$ cat config.mk
export PLATFORM = asap7
export DESIGN_NAME = vga_pattern_sequencer_flat
export DESIGN_NICKNAME = d
export VERILOG_FILES = /design/src/rtl/vga_pattern_sequencer_if.sv /design/src/rtl/vga_pattern_sequencer.sv /design/src/flat_wrapper.sv
export SDC_FILE = /design/constraint.sdc
export NUM_CORES = 1
export LEC_CHECK = 0
export CAP_MARGIN = 20
export CORE_ASPECT_RATIO = 2
export CORE_MARGIN = 1.2
export CORE_UTILIZATION = 33
export CORNER = WC
export CTS_CLUSTER_DIAMETER = 8
export DETAILED_ROUTE_END_ITERATION = 12
export DONT_BUFFER_PORTS = 1
export PLACE_DENSITY = 0.61
export SYNTH_ARGS = -nofsm -noshare
export SYNTH_HDL_FRONTEND = slang
export SYNTH_SLANG_ARGS = --single-unit
$ cat constraint.sdc
# times in ps, capacitances in fF
create_clock -name clock -period 460 [get_ports clock]
set_input_delay 46 -clock clock [delete_from_list [all_inputs] [get_ports clock]]
set_output_delay 46 -clock clock [all_outputs]
set_load 2 [all_outputs]
$ cat src/rtl/vga_pattern_sequencer_if.sv
// Coordinate and colour bus between the VGA controller and the pattern sequencer.
// The controller (master) drives coordinates and controls; the sequencer (slave) returns RGB.
interface vga_pattern_sequencer_if;
    localparam int unsigned COORD_W = 10;
    localparam int unsigned COLOR_W = 10;
    localparam int unsigned ID_W    = 2;

    logic               auto;
    logic [ID_W-1:0]    mode_sel;
    logic [COORD_W-1:0] pixel_x;
    logic [COORD_W-1:0] pixel_y;
    logic [COLOR_W-1:0] red;
    logic [COLOR_W-1:0] green;
    logic [COLOR_W-1:0] blue;
    logic [ID_W-1:0]    pattern_id;
    logic               frame_tick;

    modport master (
        output auto, mode_sel, pixel_x, pixel_y,
        input  red, green, blue, pattern_id, frame_tick
    );

    modport slave (
        input  auto, mode_sel, pixel_x, pixel_y,
        output red, green, blue, pattern_id, frame_tick
    );
endinterface

$ cat src/rtl/vga_pattern_sequencer.sv
// Test-pattern generator for the VGA colour path.
// Pattern changes only at frame start, so a switch can never tear the picture.
module vga_pattern_sequencer #(
    parameter int unsigned FRAMES_PER_PATTERN = 60,
    parameter int unsigned H_LAST             = 639,
    parameter int unsigned V_LAST             = 479
) (
    input  logic                   clock,
    input  logic                   resetn,
    vga_pattern_sequencer_if.slave bus
);
    localparam int unsigned COORD_W = 10;
    localparam int unsigned COLOR_W = 10;
    localparam int unsigned CNT_W   = 8;

    typedef enum logic [1:0] {
        BARS     = 2'd0,
        CHECKER  = 2'd1,
        GRADIENT = 2'd2,
        BORDER   = 2'd3
    } state_t;

    state_t               state_q, state_d;
    logic [CNT_W-1:0]     count_q, count_d;
    logic [COORD_W-1:0]   prev_y_q;
    logic                 frame_tick_q;
    logic [COLOR_W-1:0]   red_q, green_q, blue_q;
    logic [COLOR_W-1:0]   red_c, green_c, blue_c;
    logic                 frame_start_c;
    logic                 checker_c;
    logic                 on_border_c;

    assign frame_start_c = (bus.pixel_y == '0) && (prev_y_q != '0);

    // State register, frame detection and registered colour.
    always_ff @(posedge clock or negedge resetn) begin
        if (!resetn) begin
            state_q      <= BARS;
            count_q      <= '0;
            prev_y_q     <= '0;
            frame_tick_q <= 1'b0;
            red_q        <= '0;
            green_q      <= '0;
            blue_q       <= '0;
        end else begin
            state_q      <= state_d;
            count_q      <= count_d;
            prev_y_q     <= bus.pixel_y;
            frame_tick_q <= frame_start_c;
            red_q        <= red_c;
            green_q      <= green_c;
            blue_q       <= blue_c;
        end
    end

    // Next pattern; auto/manual choice is sampled only at frame start.
    always_comb begin
        state_d = state_q;
        count_d = count_q;
        if (frame_start_c) begin
            if (bus.auto) begin
                if (count_q == CNT_W'(FRAMES_PER_PATTERN - 1)) begin
                    count_d = '0;
                    state_d = state_t'(state_q + 2'd1);
                end else begin
                    count_d = count_q + CNT_W'(1);
                end
            end else begin
                count_d = '0;
                state_d = state_t'(bus.mode_sel);
            end
        end
    end

    assign checker_c   = bus.pixel_x[5] ^ bus.pixel_y[5];
    assign on_border_c = (bus.pixel_x == '0) || (bus.pixel_x == COORD_W'(H_LAST)) ||
                         (bus.pixel_y == '0) || (bus.pixel_y == COORD_W'(V_LAST));

    // Pattern equations for the current pixel.
    always_comb begin
        red_c   = '0;
        green_c = '0;
        blue_c  = '0;
        case (state_q)
            BARS: begin
                red_c   = {COLOR_W{~bus.pixel_x[8]}};
                green_c = {COLOR_W{~bus.pixel_x[7]}};
                blue_c  = {COLOR_W{~bus.pixel_x[6]}};
            end
            CHECKER: begin
                red_c   = {COLOR_W{checker_c}};
                green_c = {COLOR_W{checker_c}};
                blue_c  = {COLOR_W{checker_c}};
            end
            GRADIENT: begin
                red_c   = bus.pixel_x;
                green_c = {bus.pixel_y[8:0], 1'b0};
            end
            BORDER: begin
                red_c   = {COLOR_W{on_border_c}};
                green_c = {COLOR_W{on_border_c}};
                blue_c  = {COLOR_W{on_border_c}};
            end
            default: ;
        endcase
    end

    assign bus.red        = red_q;
    assign bus.green      = green_q;
    assign bus.blue       = blue_q;
    assign bus.pattern_id = state_q;
    assign bus.frame_tick = frame_tick_q;
endmodule

$ cat src/flat_wrapper.sv
// flat-port wrapper written by rule: the top's interface ports become plain ports
module vga_pattern_sequencer_flat 
#(
    parameter int unsigned FRAMES_PER_PATTERN = 60,
    parameter int unsigned H_LAST             = 639,
    parameter int unsigned V_LAST             = 479
)
  (clock, resetn, bus_auto, bus_mode_sel, bus_pixel_x, bus_pixel_y, bus_red, bus_green, bus_blue, bus_pattern_id, bus_frame_tick);
  vga_pattern_sequencer_if bus_i ();
  input  logic clock;
  input  logic resetn;
  input wire logic [$bits(bus_i.auto)-1:0] bus_auto;
  input wire logic [$bits(bus_i.mode_sel)-1:0] bus_mode_sel;
  input wire logic [$bits(bus_i.pixel_x)-1:0] bus_pixel_x;
  input wire logic [$bits(bus_i.pixel_y)-1:0] bus_pixel_y;
  output wire logic [$bits(bus_i.red)-1:0] bus_red;
  output wire logic [$bits(bus_i.green)-1:0] bus_green;
  output wire logic [$bits(bus_i.blue)-1:0] bus_blue;
  output wire logic [$bits(bus_i.pattern_id)-1:0] bus_pattern_id;
  output wire logic [$bits(bus_i.frame_tick)-1:0] bus_frame_tick;
  assign bus_i.auto = bus_auto;
  assign bus_i.mode_sel = bus_mode_sel;
  assign bus_i.pixel_x = bus_pixel_x;
  assign bus_i.pixel_y = bus_pixel_y;
  assign bus_red = bus_i.red;
  assign bus_green = bus_i.green;
  assign bus_blue = bus_i.blue;
  assign bus_pattern_id = bus_i.pattern_id;
  assign bus_frame_tick = bus_i.frame_tick;
  vga_pattern_sequencer #(.FRAMES_PER_PATTERN(FRAMES_PER_PATTERN), .H_LAST(H_LAST), .V_LAST(V_LAST)) u_core (.clock(clock), .resetn(resetn), .bus(bus_i));
endmodule
$ cat asap7_excerpts/config.mk
# Excerpt of asap7/config.mk
# A value set with ?= is a default, which the design's own settings replace.
export DONT_USE_CELLS          = *x1p*_ASAP7* *xp*_ASAP7*
export DONT_USE_CELLS          += SDF* ICG*
export IO_PLACER_H             ?= M4
export IO_PLACER_V             ?= M5
export MIN_ROUTING_LAYER       ?= M2
export MIN_CLK_ROUTING_LAYER   ?= M4
export MAX_ROUTING_LAYER       ?= M7
$ cat asap7_excerpts/tech.lef
# Excerpt of asap7/lef/asap7_tech_1x_201209.lef
LAYER M2
  TYPE ROUTING ;
  DIRECTION HORIZONTAL ;
  WIDTH 0.018 ;
  PITCH 0.045 0.036 ;
END M2
LAYER M3
  TYPE ROUTING ;
  DIRECTION VERTICAL ;
  PITCH 0.036 ;
  WIDTH 0.018 ;
END M3
LAYER M4
  TYPE ROUTING ;
  DIRECTION HORIZONTAL ;
  PITCH 0.048 ;
  WIDTH 0.024 ;
END M4
LAYER M5
  TYPE ROUTING ;
  DIRECTION VERTICAL ;
  PITCH 0.048 ;
  WIDTH 0.024 ;
END M5
LAYER M6
  TYPE ROUTING ;
  DIRECTION HORIZONTAL ;
  PITCH 0.064 ;
  WIDTH 0.032 ;
END M6
LAYER M7
  TYPE ROUTING ;
  DIRECTION VERTICAL ;
  PITCH 0.064 ;
  WIDTH 0.032 ;
  TYPE ROUTING ;
  DIRECTION VERTICAL ;
END M7
# Excerpt of asap7/lef/asap7sc7p5t_28_R_1x_220121a.lef
SITE asap7sc7p5t
  CLASS CORE ;
  SIZE 0.054 BY 0.270 ;
END asap7sc7p5t
$ cat asap7_excerpts/setRC.tcl
# Excerpt of asap7/setRC.tcl
# Resistance in kohm and capacitance in fF, per um of wire. Final timing uses extracted values instead.
set_layer_rc -layer M2 -resistance 4.62311E-02 -capacitance 1.84542E-01
set_layer_rc -layer M3 -resistance 3.63251E-02 -capacitance 1.53955E-01
set_layer_rc -layer M4 -resistance 2.03083E-02 -capacitance 1.89434E-01
set_layer_rc -layer M5 -resistance 1.93005E-02 -capacitance 1.71593E-01
set_layer_rc -layer M6 -resistance 1.18619E-02 -capacitance 1.76146E-01
set_layer_rc -layer M7 -resistance 1.25311E-02 -capacitance 1.47030E-01
set_wire_rc -signal -resistance 3.23151E-02 -capacitance 1.73323E-01
set_wire_rc -clock -resistance 5.13971E-02 -capacitance 1.44549E-01
$ cat asap7_excerpts/cells.lib
/* An excerpt, not the whole library; the values are those that the flow read. It holds, for a
   selection of cell families, the type with the most total area after synthesis of run 1. Some
   cells of the worst setup path after layout of run 1 are included. Some of that path's arcs have
   their delay table, with only the index points near the path's slews and loads. All files have the
   units and conditions of the first. Other cells, attributes and tables are omitted. */
/* asap7/lib/NLDM/asap7sc7p5t_AO_RVT_SS_nldm_211120.lib.gz */
library (asap7sc7p5t_AO_RVT_SS_nldm_211120) {
  delay_model : table_lookup;
  capacitive_load_unit (1,ff);
  leakage_power_unit : "1pW";
  time_unit : "1ps";
  voltage_unit : "1V";
  nom_temperature : 100;
  nom_voltage : 0.63;
  operating_conditions (PVT_0P63V_100C) {
    process : 1;
    temperature : 100;
    voltage : 0.63;
  }
  cell (AO21x1_ASAP7_75t_R) {
    area : 0.08748;
    leakage_power () {
      value : 1595.57;
    }
    pin (Y) {
      direction : output;
      function : "(A1 * A2) + (B)";
    }
    pin (A1) {
      direction : input;
      capacitance : 0.514506;
      rise_capacitance : 0.514506;
      fall_capacitance : 0.50706;
    }
    pin (A2) {
      direction : input;
      capacitance : 0.528252;
      rise_capacitance : 0.528014;
      fall_capacitance : 0.528252;
    }
    pin (B) {
      direction : input;
      capacitance : 0.529141;
      rise_capacitance : 0.525341;
      fall_capacitance : 0.529141;
    }
  }
}
/* asap7/lib/NLDM/asap7sc7p5t_INVBUF_RVT_SS_nldm_220122.lib.gz */
library (asap7sc7p5t_INVBUF_RVT_SS_nldm_211120) {
  cell (BUFx2_ASAP7_75t_R) {
    area : 0.0729;
    leakage_power () {
      value : 1885.9;
    }
    pin (Y) {
      direction : output;
      function : "A";
    }
    pin (A) {
      direction : input;
      capacitance : 0.5065;
      rise_capacitance : 0.5065;
      fall_capacitance : 0.506375;
    }
  }
  cell (INVx1_ASAP7_75t_R) {
    area : 0.04374;
    leakage_power () {
      value : 707.158;
    }
    pin (Y) {
      direction : output;
      function : "!A";
    }
    pin (A) {
      direction : input;
      capacitance : 0.578766;
      rise_capacitance : 0.578766;
      fall_capacitance : 0.578112;
    }
  }
}
/* asap7/lib/NLDM/asap7sc7p5t_SEQ_RVT_SS_nldm_220123.lib */
library (asap7sc7p5t_SEQ_RVT_SS_nldm_220123) {
  lu_table_template (delay_template_7x7) {
    variable_1 : input_net_transition;
    variable_2 : total_output_net_capacitance;
  }
  cell (DFFASRHQNx1_ASAP7_75t_R) {
    area : 0.37908;
    leakage_power () {
      value : 4004.39;
    }
    pin (QN) {
      direction : output;
      function : "IQN";
      timing () {
        related_pin : "CLK";
        timing_sense : non_unate;
        timing_type : rising_edge;
        cell_rise (delay_template_7x7) {
          index_1 ("20, 40");
          index_2 ("0.72, 1.44, 2.88");
          values ( \
            "80.9714, 89.1247, 102.605", \
            "87.9139, 96.0466, 109.524" \
          );
        }
      }
    }
    pin (CLK) {
      direction : input;
      capacitance : 0.433982;
      rise_capacitance : 0.433982;
      fall_capacitance : 0.433396;
    }
    pin (D) {
      direction : input;
      capacitance : 0.527811;
      rise_capacitance : 0.527811;
      fall_capacitance : 0.521693;
    }
    pin (RESETN) {
      direction : input;
      capacitance : 0.704025;
      rise_capacitance : 0.704025;
      fall_capacitance : 0.701066;
    }
    pin (SETN) {
      direction : input;
      capacitance : 1.02641;
      rise_capacitance : 1.02641;
      fall_capacitance : 1.0259;
    }
    ff (IQN,IQNN) {
      clear : "!SETN";
      clocked_on : "CLK";
      next_state : "!D";
      preset : "!RESETN";
    }
  }
}
/* asap7/lib/NLDM/asap7sc7p5t_SIMPLE_RVT_SS_nldm_211120.lib.gz */
library (asap7sc7p5t_SIMPLE_RVT_SS_nldm_211120) {
  lu_table_template (delay_template_7x7_x1) {
    variable_1 : input_net_transition;
    variable_2 : total_output_net_capacitance;
  }
  cell (AND3x1_ASAP7_75t_R) {
    area : 0.08748;
    pin (Y) {
      direction : output;
      function : "(A * B * C)";
      timing () {
        related_pin : "A";
        timing_sense : positive_unate;
        timing_type : combinational;
        cell_rise (delay_template_7x7_x1) {
          index_1 ("10, 20, 40");
          index_2 ("0.72, 1.44");
          values ( \
            "33.5846, 39.4372", \
            "36.3848, 42.2546", \
            "42.2451, 48.0964" \
          );
        }
      }
    }
    pin (A) {
      direction : input;
      capacitance : 0.548668;
      rise_capacitance : 0.547046;
      fall_capacitance : 0.548668;
    }
    pin (B) {
      direction : input;
      capacitance : 0.511133;
      rise_capacitance : 0.511133;
      fall_capacitance : 0.501984;
    }
    pin (C) {
      direction : input;
      capacitance : 0.510343;
      rise_capacitance : 0.510343;
      fall_capacitance : 0.499426;
    }
  }
  cell (AND4x1_ASAP7_75t_R) {
    area : 0.10206;
    leakage_power () {
      value : 1383.4;
    }
    pin (Y) {
      direction : output;
      function : "(A * B * C * D)";
      timing () {
        related_pin : "D";
        timing_sense : positive_unate;
        timing_type : combinational;
        cell_rise (delay_template_7x7_x1) {
          index_1 ("20, 40");
          index_2 ("0.72, 1.44, 2.88");
          values ( \
            "46.4281, 52.9465, 63.9305", \
            "49.7909, 56.275, 67.2258" \
          );
        }
      }
    }
    pin (A) {
      direction : input;
      capacitance : 0.553061;
      rise_capacitance : 0.552403;
      fall_capacitance : 0.553061;
    }
    pin (B) {
      direction : input;
      capacitance : 0.510941;
      rise_capacitance : 0.510941;
      fall_capacitance : 0.502132;
    }
    pin (C) {
      direction : input;
      capacitance : 0.507309;
      rise_capacitance : 0.507309;
      fall_capacitance : 0.496968;
    }
    pin (D) {
      direction : input;
      capacitance : 0.526481;
      rise_capacitance : 0.526481;
      fall_capacitance : 0.514802;
    }
  }
  cell (OR2x2_ASAP7_75t_R) {
    area : 0.08748;
    pin (Y) {
      direction : output;
      function : "(A) + (B)";
      timing () {
        related_pin : "A";
        timing_sense : positive_unate;
        timing_type : combinational;
        cell_rise (delay_template_7x7_x1) {
          index_1 ("80, 160, 320");
          index_2 ("1.44, 2.88, 5.76");
          values ( \
            "50.5285, 55.9877, 65.806", \
            "66.483, 72.3108, 82.182", \
            "88.6842, 95.2342, 105.67" \
          );
        }
      }
    }
    pin (A) {
      direction : input;
      capacitance : 0.473034;
      rise_capacitance : 0.464643;
      fall_capacitance : 0.473034;
    }
    pin (B) {
      direction : input;
      capacitance : 0.486821;
      rise_capacitance : 0.486821;
      fall_capacitance : 0.485815;
    }
  }
  cell (OR3x1_ASAP7_75t_R) {
    area : 0.08748;
    pin (Y) {
      direction : output;
      function : "(A) + (B) + (C)";
      timing () {
        related_pin : "C";
        timing_sense : positive_unate;
        timing_type : combinational;
        cell_rise (delay_template_7x7_x1) {
          index_1 ("20, 40, 80");
          index_2 ("5.76, 11.52");
          values ( \
            "58.8839, 95.7981", \
            "65.1122, 102.049", \
            "73.7287, 110.695" \
          );
        }
      }
    }
    pin (A) {
      direction : input;
      capacitance : 0.549179;
      rise_capacitance : 0.549179;
      fall_capacitance : 0.548439;
    }
    pin (B) {
      direction : input;
      capacitance : 0.510903;
      rise_capacitance : 0.504309;
      fall_capacitance : 0.510903;
    }
    pin (C) {
      direction : input;
      capacitance : 0.511424;
      rise_capacitance : 0.50249;
      fall_capacitance : 0.511424;
    }
  }
}
-- The excerpt's cells in the synthesized netlist of run 1
- cells by type (cell ; count ; area (um^2)):
    DFFASRHQNx1 ; 42 ; 15.921
    AO21x1 ; 24 ; 2.100
    INVx1 ; 35 ; 1.531
    BUFx2 ; 14 ; 1.021
    AND4x1 ; 9 ; 0.919
    OR2x2 ; 6 ; 0.525
    AND3x1 ; 4 ; 0.350
    OR3x1 ; 4 ; 0.350
    other types (18) ; 40 ; 4.826
    total ; 178 ; 27.542

-- Worst setup path after layout of run 1, arc by arc
Extracted parasitics: loads include the wires, and delays are computed at the effective capacitance, not at the whole load.
- path type: register to register
- clock arrival at the launching flip-flop: 80.3 ps
- arc by arc (cell ; timing arc ; transitions ; wire delay to the input (ps) ; slew at the input (ps) ; fanout ; load (fF) ; arc delay (ps)):
    DFFASRHQNx1 ; CLK to QN ; rise to rise ; 0.0 ; 34.8 ; 1 ; 0.69 ; 85.8
    AND4x1 ; D to Y ; rise to rise ; 0.1 ; 28.8 ; 1 ; 0.59 ; 46.8
    AND4x1 ; D to Y ; rise to rise ; 0.0 ; 20.8 ; 4 ; 2.51 ; 61.1
    OR3x1 ; C to Y ; rise to rise ; 0.3 ; 48.3 ; 8 ; 10.86 ; 98.4
    OR2x2 ; A to Y ; rise to rise ; 0.8 ; 167.1 ; 4 ; 2.47 ; 71.6
    AND3x1 ; A to Y ; rise to rise ; 0.3 ; 29.2 ; 1 ; 0.62 ; 38.2
- arrival: 483.7 ps
- data required time: 511.5 ps
- slack: 27.8 ps

==> flow_summary.yaml, run 1 <==
outcome:
  run_status: "finished clean"
routing:
  drt_wl_total_um: 596
  drc_errors: 0
  viasPerCell: 5.145
  drt_first_pass_iters: 2
  ant_nets: 0
  vias: 1878
  wl_per_cell_um: 1.633
  drt_iter0_markers: 17
sta:
  fin_tns_setup_ps: 0
  holdWs_ps: 4.702
  min_period_over_period: 0.9396
  worst_slew_pin_slew_ps: 167.2
  min_period_ps: 432.2
  final.setup_skew_ps: 5.720
  setup_viol: 0
  timing.final.ws_setup_ps: 27.80
  hold_viol: 0
  slew_viol_final: 0
  max_slew_margin: 0.4774
  rsz0062_at_grt: "false"
  max_clock_freq_mhz: 2314
logic_synthesis:
  synth_area_leaders: "DFFASRHQNx1 (58%), AO21x1 (7.6%), INVx1 (5.6%), BUFx2 (3.7%), AND4x1 (3.3%)"
  yosys.area.top_type: "DFFASRHQNx1"
  synthSimpleGateAreaFrac: 0.1800
  ys_ff_latch: 42
  synth_adder_area_share: 0
  syn_inst: 178
  synth.most_common_cell: "DFFASRHQNx1"
  syn_area_um2: 27.54
  yosys_warnings: 1
  synthFlopType: "DFFASRHQNx1"
  synth_compound_area_frac: 0.1239
  synth_area_per_cell_um2: 0.1547
  synth_top_area_share: 0.5781
  seq_area_frac_synth: 0.5781
  async_flop_share: 1.000
  synth_commonest_cells: "DFFASRHQNx1 (42), INVx1 (35), AO21x1 (24)"
  synth_xor_area_frac: 0.01165
  synth_comb_area_leader: "simple AND/OR/NAND/NOR gates"
  synth_cell_type_count: 26
floorplan:
  initial_core_util: 0.3406
  die_height_um: 15.32
  dieArea_um2: 135.7
  rows: 47
  core_um2: 80.86
  num_io_pins: 58
  fp.dieW_um: 8.859
worst_setup_path:
  critPathKind: "flop to flop"
  critPathLaunchType: "flop"
  crit_fanout: 8
  worst_ep_required_time_ps: 511
  crit_arrival_ps: 484
  cp-end-kind: "flop"
global_routing:
  track_usage: 0.05734
  grt_pass1_wl_um: 940
  grt_max_degree: 43
  grt_pass1_vias: 1909
  grt.overflow.total: 0
clock_tree:
  cts.sinks: 42
  cts_buffers: 5
  clk_pin_slew_ps: 36
  root_buffer: "BUFx4"
  htreeDepth: 2
  clk_path_buf_depth: 2
  clk_latency_ps: 80
  cts_tree: "built"
layout:
  design_area_um2: 36.35
  post-route-util: 0.4495
  nets: 296
  antenna_cells: 0
  fillCellCount: 444
  syn_to_final_growth_pct: 31.97
  drive_gt1_frac: 0.3432
run:
  maxCapViolations: 0
place:
  hpwl_um: 428.7
  placed_area_um2: 31.27
  io_buffers: 0
  gp_congestion: 0.4807
  place_ws_ps: 32.56
power:
  p_leak_uw: 0.3211
  vdd_drop_max_uv: 1397
  power.density_nw_per_um2: 4349
hold_path:
  hold_path_class: "primary input to async pin"
-- final cells by class --
cell class / instances / area, um2 / share of cell area
repair buffers: 60 / 4.520 / 0.1243
inverters: 36 / 1.720 / 0.04733
multi-input cells: 84 / 8.690 / 0.2391
tie cells: 42 / 1.837 / 0.05054
clock buffers: 7 / 0.9185 / 0.02527
well taps: 94 / 2.741 / 0.07541
flip-flops and latches: 42 / 15.92 / 0.4380
-- what timing repair did --
| action | 4_1_cts | 5_1_grt |
|---|---|---|
| setup buffers | 0 | 0 |
| hold buffers | 55 | 0 |
| endpoints found under the hold margin | 78 | 0 |
-- metrics by stage --
stage          total power [uW]  instances
2_1_floorplan             95.50        219
3_3_place_gp              94.79        303
3_5_place_dp              95.01        303
4_1_cts                   159.0        365
5_1_grt                   163.3        365
6_report                  158.1        365
-- report_power, final --
group | switching, uW | internal, uW
sequential | 1.87 | 72.8
combinational | 15.9 | 12.0
clock | 25.6 | 29.6
-- critical path, stage by stage, from the launching register on --
cell and delay (ps):
DFFASRHQNx1 86, AND4x1 47, AND4x1 61, OR3x1 98, OR2x2 72, AND3x1 38
-- flip-flops by register name, summed over array words and instances (netlist names) --
register and cells:
u_core.bus.blue 1, u_core.bus.frame_tick 1, u_core.bus.green 10, u_core.bus.pattern_id 2, u_core.count_q 8, u_core.prev_y_q 10, u_core.bus.red 10
-- path summary, 6_finish.rpt --
check                                               from                       endpoint  slack [ps]  cells past startpoint
max                         u_core.prev_y_q[7]$_DFF_PN0_  u_core.count_q[4]$_DFFE_PN0P_          28                      5
min                                               resetn  u_core.bus.green[2]$_DFF_PN0_           5                      3
max reg2reg                 u_core.prev_y_q[7]$_DFF_PN0_  u_core.count_q[4]$_DFFE_PN0P_          28                      5
min reg2reg                u_core.count_q[3]$_DFFE_PN0P_  u_core.count_q[3]$_DFFE_PN0P_         111                      2
max in group asynchronous                         resetn    u_core.bus.red[5]$_DFF_PN0_         411                      3
min in group clock                        bus_pixel_x[6]   u_core.bus.blue[8]$_DFF_PN0_           7                      3
-- cell families after synthesis --
logic type	after synthesis
buffers and inverters	51
AO/OA/AOI/OAI	36
XOR/XNOR	2
AND/OR/NAND/NOR	46
flip-flops	42
other	1
-- metal layers --
metal  up-vias  track usage  wire [um]
M3         104       0.1345        342
M4          43      0.02288         50
M5           0      0.02498         36
M6           0            0          0
M2        1005      0.09369        166
M1         726            -          -
M7           -            0          0
-- placed cells by master (no fill, tap or decap), drive strengths merged, types with 5 or more instances in the layout --
| cell type | count |
|---|---|
| INV | 36 |
| AND4 | 10 |
| DFFASRHQN | 42 |
| TIEHI | 42 |
| OR2 | 6 |
| AND2 | 5 |
| BUF | 67 |
| AO21 | 27 |
| OR3 | 5 |
| OR4 | 6 |
(Power assumes the default switching activity.)
==> inputs of run 2 (changes only) <==
Settings changed: ABC_AREA set to 1.
==> run 2 against run 1 <==
Sequential cell count unchanged; global-route usage down 0.28 points; sequential power fell by 7.4%; clock skew about the same; sequential share of layout area down 8.7 points; combinational power grew 4%; worst hold slack worse by 1.2 ps; die area grew 27%; synthesized cell count is 37% higher; area after synthesis increased by 34%.
==> flow_summary.yaml, run 2 <==
layout:
  fillCellCount: 563
  final_cell_mix: "BUFx2 (52), INVx1 (43), DFFASRHQNx1 (42), TIEHIx1 (42), NAND2x1 (24)"
  post-route-util: 0.4205
  nets: 355
  drive_gt1_frac: 0.3202
  design_area_um2: 45.36
  syn_to_final_growth_pct: 22.63
  antenna_cells: 0
  mostFrequentLayoutCell: "BUFx2"
routing:
  vias: 2206
  wl_per_cell_um: 1.606
  ant_nets: 0
  drc_errors: 0
  drt_first_pass_iters: 3
  drt_wl_total_um: 705
  viasPerCell: 5.025
  drt_iter0_markers: 59
global_routing:
  grt_pass1_wl_um: 1167
  grt.overflow.total: 0
  track_usage: 0.05449
  grt_max_degree: 43
  grt_pass1_vias: 2302
logic_synthesis:
  synth_area_per_cell_um2: 0.1516
  yosys_warnings: 1
  seq_area_frac_synth: 0.4304
  async_flop_share: 1.000
  synthFlopType: "DFFASRHQNx1"
  synth_cell_type_count: 27
  syn_area_um2: 36.99
  syn_inst: 244
  yosys.area.top_type: "DFFASRHQNx1"
  synth_top_area_share: 0.4304
  synth.most_common_cell: "INVx1"
  ys_ff_latch: 42
  synth_area_leaders: "DFFASRHQNx1 (43%), NAND3x2 (14%), NAND2x1 (5.7%), OR3x1 (5.4%), INVx1 (5.1%)"
  synth_commonest_cells: "INVx1 (43), DFFASRHQNx1 (42), NAND2x1 (24)"
worst_setup_path:
  critPathLaunchType: "flop"
  critical_path.top_delay_family: "simple AND/OR/NAND/NOR gates"
  ff2ff_path_depth: 8
  worstSetupStartpoint: "u_core.count_q[0]$_DFFE_PN0P_"
  r2r-start: "u_core.count_q[0]$_DFFE_PN0P_"
  cp_common_cell: "OAI21x1"
  critical_path_depth: 8
  critPathKind: "flop to flop"
  crit_arrival_ps: 445
  cp-end-kind: "flop"
  critPathMaxStageDelay_ps: 124
  r2r_slack_ps: 64
  crit_slowest_cell: "DFFASRHQNx1"
  path_buf_inv: 1
  endpoint: "u_core.count_q[7]$_DFFE_PN0P_"
  r2r-end: "u_core.count_q[7]$_DFFE_PN0P_"
  crit_chain: "NOR2x2 > NAND2x2 > NOR2x1 > NAND2x1 > INVx1 > AOI21x1 > OAI21x1 > OAI21x1"
  worst_ep_required_time_ps: 510
  crit_fanout: 4
clock_tree:
  cts_setup_buffers: 0
  clk_latency_ps: 82
  clk_pin_slew_ps: 38
  hold_buffers: 48
  cts_buffers: 5
  cts_tree: "built"
  cts.sinks: 42
  root_buffer: "BUFx4"
  htreeDepth: 2
  clk_path_buf_depth: 2
floorplan:
  initial_core_util: 0.3429
  die_height_um: 17.37
  dieArea_um2: 171.7
  fp.dieW_um: 9.886
  num_io_pins: 58
  rows: 54
  core_um2: 107.9
sta:
  timing.final.ws_setup_ps: 64.33
  slew_viol_final: 0
  final.setup_skew_ps: 5.726
  rsz0062_at_grt: "false"
  fin_tns_setup_ps: 0
  max_slew_margin: 0.5107
  setup_viol: 0
  max_clock_freq_mhz: 2527
  hold_viol: 0
  min_period_ps: 395.7
  worst_slew_pin_slew_ps: 156.6
  min_period_over_period: 0.8601
outcome:
  run_status: "finished clean"
power:
  power.total_uw: 145.7
  power.density_nw_per_um2: 3213
  p_leak_uw: 0.3792
  vdd_drop_max_uv: 1320
hold_path:
  hold_path_class: "primary input to async pin"
place:
  io_buffers: 0
  gp_congestion: 0.4984
  hpwl_um: 509.2
  place_ws_ps: 71.17
  placed_area_um2: 40.97
run:
  maxCapViolations: 0
[run 2: tightest hold or removal path: cells and delay by family]
family / cells / cell delay [ps]
buf+inv: 3 / 90
[run 2: power breakdown]
group	total, uW	leakage, uW	switching (uW)	internal (uW)
logic	29.3	0.265	17.2	11.8
clock network	47.2	0.0117	28.6	18.7
registers	69.3	0.102	1.49	67.7
[run 2: final cells by class]
type,count,area [um2],share of cell area
Clock inverter,2,0.1604,0.003536
Tie cell,42,1.837,0.04050
Clock buffer,6,0.5832,0.01286
Sequential cell,42,15.92,0.3510
Inverter,51,2.347,0.05175
Tap cell,108,3.149,0.06943
Timing Repair Buffer,57,4.418,0.09740
Multi-Input combinational cell,131,16.94,0.3735
[run 2: cell families after synthesis]
group / synth area share
AOI/OAI and AO/OA: 0.08199
xor gates and xnor gates: 0.01734
buffers and inverters: 0.1104
DFF: 0.4304
other: 0.001182
and+or+nand+nor: 0.3587
[run 2: stage by stage]
step | hold slack [ps] | std cells
floorplan | 17.75 | 285
global placement | 20.00 | 383
detailed placement | 20.09 | 383
CTS | 5.310 | 439
global route | 2.383 | 439
finish | 3.491 | 439
[run 2: how the worst min path moves through the flow]
stage | from | endpoint | slack (ps) | cells past startpoint
2_1_floorplan | resetn | u_core.bus.blue[8]$_DFF_PN0_ | 18 | 0
3_3_place_gp | resetn | u_core.bus.red[6]$_DFF_PN0_ | 20 | 0
3_5_place_dp | resetn | u_core.bus.red[7]$_DFF_PN0_ | 20 | 0
4_1_cts | bus_pixel_x[9] | u_core.bus.red[9]$_DFF_PN0_ | 5 | 4
5_1_grt | resetn | u_core.bus.red[2]$_DFF_PN0_ | 2 | 3
6_report | resetn | u_core.bus.red[4]$_DFF_PN0_ | 3 | 3
[run 2: metal layers]
layer  track usage  wire length (um)
M2         0.09705               216
M3          0.1254               403
M4         0.01433                39
M5         0.02599                46
M6               0                 0
M7               0                 0
==> inputs of run 3 (changes only) <==
Settings changed: CORE_MARGIN 1.2 to not set.
==> run 3 against run 2 <==
Clock power barely moved; register-to-register slack improved by 6 ps; utilization fell by 0.95 points; largest cell class unchanged; global-route usage rose by 0.32 points.
==> flow_summary.yaml, run 3 (same netlist as run 2, synthesis figures left out) <==
worst_setup_path:
  r2r-start: "u_core.count_q[0]$_DFFE_PN0P_"
  cp_common_cell: "OAI21x1"
  crit_fanout: 4
  critPathLaunchType: "flop"
  critPathMaxStageDelay_ps: 123
  r2r_slack_ps: 70
  crit_slowest_cell: "DFFASRHQNx1"
  r2r-end: "u_core.count_q[7]$_DFFE_PN0P_"
  ff2ff_path_depth: 8
  cp-end-kind: "flop"
  crit_arrival_ps: 440
  crit_chain: "NOR2x2 > NAND2x2 > NOR2x1 > NAND2x1 > INVx1 > AOI21x1 > OAI21x1 > OAI21x1"
  critPathKind: "flop to flop"
  worst_ep_required_time_ps: 510
global_routing:
  grt_pass1_wl_um: 1129
  m2_usage: 0.09743
  grt_util_m3: 0.1383
  grt.overflow.total: 0
  top_usage_layer: "M3"
  track_usage: 0.05766
  grt_max_degree: 43
  grt_pass1_vias: 2302
  globalRoutem4Util: 0.01420
floorplan:
  die_height_um: 16.97
  initial_core_util: 0.3343
  rows: 55
  core_um2: 110.7
  fp.dieW_um: 9.486
  dieArea_um2: 161.0
  num_io_pins: 58
routing:
  vias: 2262
  drt_iter0_markers: 37
  wl_per_cell_um: 1.588
  drc_errors: 0
  viasPerCell: 5.118
  drt_first_pass_iters: 3
  ant_nets: 0
  drt_wl_total_um: 702
layout:
  fillCellCount: 577
  mostFrequentLayoutCell: "BUFx2"
  syn_to_final_growth_pct: 22.98
  final_cell_mix: "BUFx2 (53), INVx1 (43), DFFASRHQNx1 (42), TIEHIx1 (42), NAND2x1 (24)"
  drive_gt1_frac: 0.3223
  antenna_cells: 0
  design_area_um2: 45.49
  nets: 356
power:
  power.total_uw: 145.8
  power.density_nw_per_um2: 3206
  vdd_drop_max_uv: 945.2
  p_leak_uw: 0.3802
hold_path:
  min_to: "u_core.bus.red[9]$_DFF_PN0_"
  hold_path_depth: 4
  hp-start: "bus_pixel_x[9]"
  hold_path_class: "primary input to flop"
run:
  maxCapViolations: 0
sta:
  min_period_ps: 389.8
  min_period_over_period: 0.8473
  rsz0062_at_grt: "false"
  slew_viol_final: 0
  max_slew_margin: 0.5080
  final.setup_skew_ps: 5.323
  fin_tns_setup_ps: 0
  max_clock_freq_mhz: 2566
  hold_viol: 0
  setup_viol: 0
  worst_slew_pin_slew_ps: 157.4
outcome:
  run_status: "finished clean"
place:
  placed_area_um2: 41.03
  gp_congestion: 0.5300
  io_buffers: 0
  hpwl_um: 506.8
clock_tree:
  root_buffer: "BUFx4"
  clk_pin_slew_ps: 38
  cts.sinks: 42
  clk_latency_ps: 82
  hold_buffers: 48
  htreeDepth: 2
  cts_setup_buffers: 0
  cts_tree: "built"
  cts_buffers: 5
  clk_path_buf_depth: 2
## run 3: metrics by stage
step                utilization  instances  hold WS [ps]  setup slack, ps
floorplan                     -        285         17.75            93.47
global placement         0.3708        385         19.98            80.65
detailed placement       0.3708        385         19.62            74.98
CTS                      0.4104        441         4.131            68.94
global route             0.4111        442         5.956            53.10
finish                   0.4111        442         6.340            70.25
## run 3: how the worst max path moves through the flow
stage	from	to	slack, ps	cells past startpoint
floorplan	u_core.count_q[0]$_DFFE_PN0P_	u_core.count_q[7]$_DFFE_PN0P_	93	8
CTS	u_core.count_q[0]$_DFFE_PN0P_	u_core.count_q[7]$_DFFE_PN0P_	69	8
detailed placement	u_core.count_q[0]$_DFFE_PN0P_	u_core.count_q[7]$_DFFE_PN0P_	75	8
finish	u_core.count_q[0]$_DFFE_PN0P_	u_core.count_q[7]$_DFFE_PN0P_	70	8
global placement	u_core.count_q[0]$_DFFE_PN0P_	u_core.count_q[7]$_DFFE_PN0P_	81	8
global route	u_core.count_q[0]$_DFFE_PN0P_	u_core.count_q[7]$_DFFE_PN0P_	53	8
## run 3: power breakdown
part           internal (uW)  total [uW]  switching [uW]  leakage (uW)
combinational           11.9        29.4            17.2         0.266
sequential              67.7        69.3            1.52         0.102
clock                   18.6        47.2            28.5        0.0117
total                   98.2         146            47.2         0.380
## run 3: cell type report
cell class	count	area (um2)	share of cell area
clock inverters	2	0.1604	0.003526
repair buffers	58	4.491	0.09872
clock buffers	6	0.5832	0.01282
inverters	51	2.347	0.05160
well taps	110	3.208	0.07051
multi-input cells	131	16.94	0.3724
flip-flops and latches	42	15.92	0.3500
tie cells	42	1.837	0.04038
## run 3: per-layer routing
layer | up-vias | routed length, um
M1 | 862 | -
M2 | 1260 | 203
M3 | 90 | 414
M4 | 50 | 38
M5 | 0 | 45
M6 | 0 | 0
M7 | - | 0
## run 3: critical path, delay by kind of cell, from the launching register on
family                 cells  cell delay [ps]
AOI/OAI and AO/OA          3               61
buffers and inverters      1               22
DFF                        1              123
and+or+nand+nor            4              152
